`config.mk`:
```
export PLATFORM = asap7
export DESIGN_NAME = jtcop_prot_bridge
export DESIGN_NICKNAME = d
export VERILOG_FILES = /design/src/rtl/jtcop_prot_bridge.sv
export SDC_FILE = /design/constraint.sdc
export NUM_CORES = 1
export LEC_CHECK = 0
export BUFFER_PORTS_ARGS = -buffer_cell BUFx2_ASAP7_75t_R
export CORE_MARGIN = 1
export CORE_UTILIZATION = 55
export CORNER = TC
export DETAILED_ROUTE_END_ITERATION = 7
export PLACE_DENSITY = 0.95
export SYNTH_ARGS = -nofsm -noshare
export SYNTH_HDL_FRONTEND = slang
export SYNTH_SLANG_ARGS = --single-unit
```
`constraint.sdc`:
```
# times in ps, capacitances in fF
create_clock -name clk -period 470 [get_ports clk]
set_input_delay 0 -clock clk [delete_from_list [all_inputs] [get_ports clk]]
set_output_delay 0 -clock clk [all_outputs]
set_load 5 [all_outputs]
```
`src/rtl/jtcop_prot_bridge.sv`:
```
// Main-CPU side of the protection MCU mailbox RAM: sequences 68000 byte accesses
// onto the shared RAM port, returns an acknowledge and drives the doorbell interrupt.
module jtcop_prot_bridge #(
  parameter int            AW       = 11,
  parameter logic [AW-1:0] IRQ_ADDR = '1,
  parameter int            RAM_LAT  = 1,
  parameter int            IRQ_HOLD = 0
) (
  input  logic          clk,
  input  logic          rst_n,
  input  logic          cpu_cen,
  input  logic          main_cs,
  input  logic          main_wrn,
  input  logic [AW-1:0] main_addr,
  input  logic [7:0]    main_dout,
  output logic [7:0]    main_din,
  output logic          main_ok,
  output logic [AW-1:0] ram_addr,
  output logic [7:0]    ram_data,
  output logic          ram_we,
  input  logic [7:0]    ram_q,
  input  logic          mcu_busy,
  input  logic          mcu_ack,
  output logic          mcu_irqn
);

  localparam int HW = (IRQ_HOLD > 0) ? $clog2(IRQ_HOLD + 1) : 1;

  typedef enum logic [1:0] {IDLE, WRITE, READ, DONE} state_t;

  state_t        state_reg, state_next;
  logic [1:0]    lat_reg, lat_next;
  logic [AW-1:0] ram_addr_reg, ram_addr_next;
  logic [7:0]    ram_data_reg, ram_data_next;
  logic          ram_we_reg, ram_we_next;
  logic [7:0]    main_din_reg, main_din_next;
  logic          main_ok_reg, main_ok_next;
  logic          irq_reg, irq_next;
  logic [HW-1:0] hold_reg, hold_next;
  logic          irq_set;

  always_ff @(posedge clk or negedge rst_n) begin
    if (!rst_n) begin
      state_reg    <= IDLE;
      lat_reg      <= 2'd0;
      ram_addr_reg <= '0;
      ram_data_reg <= 8'h00;
      ram_we_reg   <= 1'b0;
      main_din_reg <= 8'hff;
      main_ok_reg  <= 1'b0;
      irq_reg      <= 1'b0;
      hold_reg     <= '0;
    end else begin
      state_reg    <= state_next;
      lat_reg      <= lat_next;
      ram_addr_reg <= ram_addr_next;
      ram_data_reg <= ram_data_next;
      ram_we_reg   <= ram_we_next;
      main_din_reg <= main_din_next;
      main_ok_reg  <= main_ok_next;
      irq_reg      <= irq_next;
      hold_reg     <= hold_next;
    end
  end

  // The write strobe and the doorbell are both registered on the accepting edge,
  // so the interrupt asserts in the same cycle the RAM sees ram_we.
  always_comb begin
    state_next    = state_reg;
    lat_next      = lat_reg;
    ram_addr_next = ram_addr_reg;
    ram_data_next = ram_data_reg;
    ram_we_next   = 1'b0;
    main_din_next = main_din_reg;
    main_ok_next  = main_ok_reg;
    irq_set       = 1'b0;
    case (state_reg)
      IDLE: begin
        if (cpu_cen && main_cs && !mcu_busy) begin
          ram_addr_next = main_addr;
          ram_data_next = main_dout;
          lat_next      = 2'd0;
          if (!main_wrn) begin
            state_next  = WRITE;
            ram_we_next = 1'b1;
            irq_set     = (main_addr == IRQ_ADDR);
          end else begin
            state_next  = READ;
          end
        end
      end
      WRITE: begin
        state_next   = DONE;
        main_ok_next = 1'b1;
      end
      READ: begin
        if (lat_reg == 2'(RAM_LAT - 1)) begin
          main_din_next = ram_q;
          main_ok_next  = 1'b1;
          state_next    = DONE;
        end else begin
          lat_next = lat_reg + 2'd1;
        end
      end
      DONE: begin
        if (cpu_cen && !main_cs) begin
          main_ok_next = 1'b0;
          state_next   = IDLE;
        end
      end
      default: state_next = IDLE;
    endcase
  end

  // A doorbell beats a simultaneous ack; a repeat doorbell reloads the hold time.
  always_comb begin
    irq_next  = irq_reg;
    hold_next = hold_reg;
    if (irq_set) begin
      irq_next  = 1'b1;
      hold_next = HW'(IRQ_HOLD);
    end else if (mcu_ack) begin
      irq_next  = 1'b0;
      hold_next = '0;
    end else if (IRQ_HOLD > 0 && irq_reg) begin
      hold_next = hold_reg - 1'b1;
      if (hold_reg == HW'(1)) irq_next = 1'b0;
    end
  end

  assign main_din = main_din_reg;
  assign main_ok  = main_ok_reg;
  assign ram_addr = ram_addr_reg;
  assign ram_data = ram_data_reg;
  assign ram_we   = ram_we_reg;
  assign mcu_irqn = ~irq_reg;

endmodule

```
Yosys cells after proc, flatten, opt, wreduce, memory -nomap -nowiden
Cells that the tools add are included.
{ "op_classes": {"add_sub_neg": 1, "eq_ne": 8, "n_mux": 19, "n_bitwise": 1, "n_reduce_logical": 15} }
{ "ops": {"columns": ["operator", "n"], "rows": [
  ["$mux W2", 6],
  ["$eq A11 B11 Y1 const B", 1],
  ["$mux W1", 10],
  ["$reduce_and A3 Y1", 3],
  ["$ne A2 B2 Y1 const B", 4],
  ["$pmux W2 S4", 1],
  ["$eq A2 B2 Y1 const B", 2],
  ["$logic_not A2 Y1", 2],
  ["$pmux W2 S2", 1],
  ["$reduce_and A2 Y1", 2],
  ["$reduce_bool A2 Y1", 2],
  ["$logic_and A1 B1 Y1", 3],
  ["$pmux W1 S3", 1],
  ["$reduce_bool A3 Y1", 1],
  ["$add A2 B1 Y2 const B", 1],
  ["$eq A2 B1 Y1 const B", 1],
  ["$logic_not A1 Y1", 2],
  ["$not A1 Y1", 1]
]} }
{ "word_totals": {"ff_bits": 34, "inputBits": 34, "output_inout_bits": 30, "word_cells": 52} }

Logic depth before layout (Yosys ltp)
{ "depth": {"ltp_word": 5, "ltp_mapped": 6, "depth_no_buf": 4} }

Least setup slack after synthesis
No wires, ideal clock.
{ "synth_timing": {"path_type": "register to register", "start": "reg state_reg[0]", "end": "reg ram_addr_reg[0] (netlist: ram_addr[0])", "setup_time_ps": 19.0, "arrival_ps": 189.0, "required_ps": 451.0, "slack_ps": 262.0, "path_stages_with_launch": 6, "n_path_buf": 2, "synth_period_minus_slack_ps": 208.0, "path_cell_list": "DFFASRHQNx1 > AND5x2 > BUFx12f > BUFx12f > NAND2x1 > OA21x2"} }
{ "synth_via": {"elab_chain_cells": 2} }
{ "synth_rtl": {"columns": ["element", "line", "text"], "rows": [
  ["from (decl)", "31", "state_t state_reg, state_next;"],
  ["from (signal assigned)", "54", "state_reg <= state_next;"],
  ["$logic_not A2 Y1", "77", "case (state_reg)"],
  ["$reduce_and A2 Y1 (no line)", null, null],
  ["to (signal assigned)", "56", "ram_addr_reg <= ram_addr_next;"],
  ["to (decl)", "33", "logic [AW-1:0] ram_addr_reg, ram_addr_next;"]
]} }
No other way between the ends.
A chain may end at the register's enable or synchronous reset.

Worst setup path after layout
{ "layout_timing": {"start": "reg state_reg[1]", "end": "reg ram_data_reg[4] (netlist: ram_data[4])"} }
{ "layout_via": {"elab_chain_cells": 2} }
{ "layout_rtl": {"columns": ["element", "line", "text"], "rows": [
  ["$logic_not A2 Y1", "77", null],
  ["$reduce_and A2 Y1 (no line)", null, null],
  ["to (signal assigned)", "57", "ram_data_reg <= ram_data_next;"],
  ["to (decl)", "34", "logic [7:0] ram_data_reg, ram_data_next;"]
]} }
No other way between the ends.

==> results by group <==
Critical path
  – Gate family responsible for the most delay along the worst path: simple AND/OR/NAND/NOR gates
  – CP Data Arrival Time: 358 ps
  – Critical path buffers and inverters: 1
  – Capturing element type of the critical path: flop
  – Series of cell instances along the critical path: AND5x2, NOR2x1, AO21x2, BUFx2
  – Required @ worst endpoint: between 500 and 600 ps
  – Startpoint types: flop
  – Max Fanout on Critical Path: 38
  – R2R Setup Slk: 164 ps
  – Worst stage delay on the critical path: 113 ps
  – Critical path start-end classification: reg2reg
  – Library cell contributing the largest single delay on the critical path: AND5x2_ASAP7_75t_R

Die
  – Y dimension of the die: 8.524 microns
  – # IOs: 64
  – Chip Width: roughly 8.5 microns
  – Placeable core region: 40.24 sq um
  – Starting density of the core: 58.19%
  – Die area: 72.66 sq um
  – Std-Cell Rows: 23

Detailed routing
  – Antenna Nets Post-Route: 0
  – Vias per inst: 5.864
  – Drt first-iter violations: 34
  – Total detailed-routing wirelength: around 730 microns
  – Routed vias: 2,240
  – Routed length per instance: 1.919 microns
  – Number of iterations in the first detailed-routing pass: 3
  – # DRC: 0

Power
  – VDD IR-drop max: 0.005299 V
  – Post-route total power: 471.9 uW
  – Power per cell area: 12,990 nW/um^2
  – Leakage power summed over all cells: 24.77 nW

Cells and area
  – Non-filler instance count after layout: 382
  – Flip-flop count of the largest register after layout: 11
  – Proportion of layout cells with a drive suffix above 1: 52.98%
  – Util after Layout: between 90% and 100%
  – Layout area overhead: 55.17%
  – N_diodes: 0
  – Total number of nets in the final design: 369

Timing
  – RSZ-0062 raised after global routing: false
  – Total Neg Setup Slack: 0 ps
  – Setup ws final: 163.8 ps
  – Setup violation total in the final timing report: 0
  – Transition time at the pin with the least slew margin: 174.6 ps
  – Clock period minus worst slack: 306.2 ps
  – Pins Over Slew Limit: 0
  – Relative slew slack: between 40% and 50%
  – Fin crit share: 65.15%
  – Clock Skew: 5.941 ps
  – Final hold violation count: 0
  – Fmax: about 3300 MHz

Synthesis
  – Sequential element share of the synthesized area: 55.04%
  – Synth warnings: 1
  – Number of distinct library cells after synthesis: 21
  – Mapped Avg Cell Area: 0.1473 sq um
  – Mapped Area: 23.42 sq um
  – Cells after synthesis: between 150 and 200
  – Post-synthesis register bit count: 34

Clock network
  – CTS tree: done
  – Clock root buffer: BUFx2_ASAP7_75t_R
  – Clock-pin transition on the worst setup and hold timing paths: 37 ps
  – Worst-skew pair later-pin latency: ~55 ps
  – CTS Buffer Depth: 2
  – Hold-fix buffer count after cts: about 70
  – Number of buffers added by the clock tree synthesis step: 5
  – CTS resizes: 0
  – Number of levels the H-tree was split into: 2
  – Count of buffers added by post-CTS timing repair for setup: 0
  – CTS sink count: 34

Global route
  – Overall routing resource usage: 11.83%
  – Number of global-route vias before repair: 2,125
  – GRT overflow: 0
  – GRT M4 Usage: 4.433%
  – Largest net degree at the start of global routing: 39
  – M2 layer usage reported by global route: between 20% and 30%
  – Wire length of the first global-routing pass: 1022 microns
  – M3 track demand over resource: 25.81%
  – Global route hottest layer: M3

Place
  – Half-perimeter wire length after detailed placement: ~370 microns
  – Setup slack after placement: ~200 ps
  – # port buffers: 63
  – Number of cells in the design after placement: 295
  – Final estimated routing congestion in global placement: 0.5125

Flow run
  – Max-capacitance violation count: 0

Status
  – Status: complete, no violations

Worst hold path
  – Worst hold path class: in2reg
[routing by layer]
| layer | wire length, microns | vias up |
|---|---|---|
| M7 | 0 | - |
| M6 | 0 | 0 |
| M5 | 35 | 0 |
| M4 | 119 | 34 |
| M3 | 374 | 240 |
| M2 | 204 | 1151 |
| M1 | - | 815 |
[final timing paths]
| kind | cells after the start | end | startpoint |
|---|---|---|---|
| setup / recovery | 4 | ram_data[4]$_DFFE_PN0P_ | state_reg[1]$_DFFE_PN0P_ |
| hold / removal | 4 | ram_addr[2]$_DFFE_PN0P_ | main_addr[2] |
| setup reg to reg | 4 | ram_data[4]$_DFFE_PN0P_ | state_reg[1]$_DFFE_PN0P_ |
| hold reg to reg | 2 | main_din[7]$_DFFE_PN1P_ | main_din[7]$_DFFE_PN1P_ |
| max in group asynchronous | 5 | state_reg[1]$_DFFE_PN0P_ | rst_n |
| min in group asynchronous | 5 | main_din[1]$_DFFE_PN1P_ | rst_n |
[area by class of cell]
cell class,instances,area (sq um)
Clock inverter,1,0.08748
Inverter,37,1.633
Fill cell,123,3.907
Timing Repair Buffer,142,10.35
Multi-Input combinational cell,81,7.800
Tie cell,34,1.487
Sequential cell,34,12.89
Tap cell,46,1.341
Clock buffer,7,0.7436
[cell families (layout without fill, tap and decap cells)]
kind of cell           count (synthesis)  count (layout)  synth area share (%)
buffers and inverters                 43             187                 11.46
and+or+nand+nor                       42              42                 17.06
AOI/OAI and AO/OA                     39              39                 16.25
DFF                                   34              34                 55.04
other                                  1              34                0.1868
[stage by stage]
stage	hold WS (ps)	instance area, sq um
global route	-1.152	36.33
CTS	0.1145	35.60
finish	0.3121	36.33
detailed placement	28.06	29.74
global placement	27.73	29.74
floorplan	-26.67	24.86
[synthesized netlist by cell type (all sizes together)]
| cell | count | area (sq um) |
|---|---|---|
| AND3 | 10 | 0.8748 |
| BUF | 6 | 1.050 |
| OR3 | 2 | 0.1750 |
| AND4 | 3 | 0.3208 |
| OR4 | 1 | 0.1166 |
| OA21 | 4 | 0.4082 |
| OAI21 | 2 | 0.2333 |
| AND2 | 1 | 0.08748 |
| NOR2 | 19 | 1.662 |
| DFFASRHQN | 34 | 12.89 |
| AND5 | 2 | 0.4082 |
| AO21 | 33 | 3.164 |
| TIEHI | 1 | 0.04374 |
| INV | 37 | 1.633 |
| NAND2 | 4 | 0.3499 |
[report_power, final]
group / switching [mW] / internal (mW)
logic: 0.134 / 0.104
clock network: 0.0317 / 0.0278
registers: 0.0336 / 0.141
[worst reg2reg max path, stage delays in order (launching register included)]
cell	delay, ps
DFFASRHQNx1_ASAP7_75t_R	94
AND5x2_ASAP7_75t_R	114
NOR2x1_ASAP7_75t_R	43
AO21x2_ASAP7_75t_R	33
BUFx2_ASAP7_75t_R	21
[cells in the final DEF, fill, tap and decap left out]
master                   netlist  layout
AND2x2_ASAP7_75t_R             1       1
AND3x1_ASAP7_75t_R            10      10
AND4x1_ASAP7_75t_R             2       2
AND4x2_ASAP7_75t_R             1       1
AND5x1_ASAP7_75t_R             1       1
AND5x2_ASAP7_75t_R             1       1
AO21x1_ASAP7_75t_R            14      14
AO21x2_ASAP7_75t_R            19      19
BUFx10_ASAP7_75t_R             0       1
BUFx2_ASAP7_75t_R              0     147
BUFx8_ASAP7_75t_R              0       1
DFFASRHQNx1_ASAP7_75t_R       34      34
INVx1_ASAP7_75t_R             36      36
INVx2_ASAP7_75t_R              1       1
INVx4_ASAP7_75t_R              0       1
NAND2x1_ASAP7_75t_R            4       4
NOR2x1_ASAP7_75t_R            19      19
OA21x2_ASAP7_75t_R             4       4
OAI21x1_ASAP7_75t_R            2       2
OR3x1_ASAP7_75t_R              2       2
OR4x2_ASAP7_75t_R              1       1
TIEHIx1_ASAP7_75t_R            1      34
Note: power is estimated with default switching activity, not from simulation.
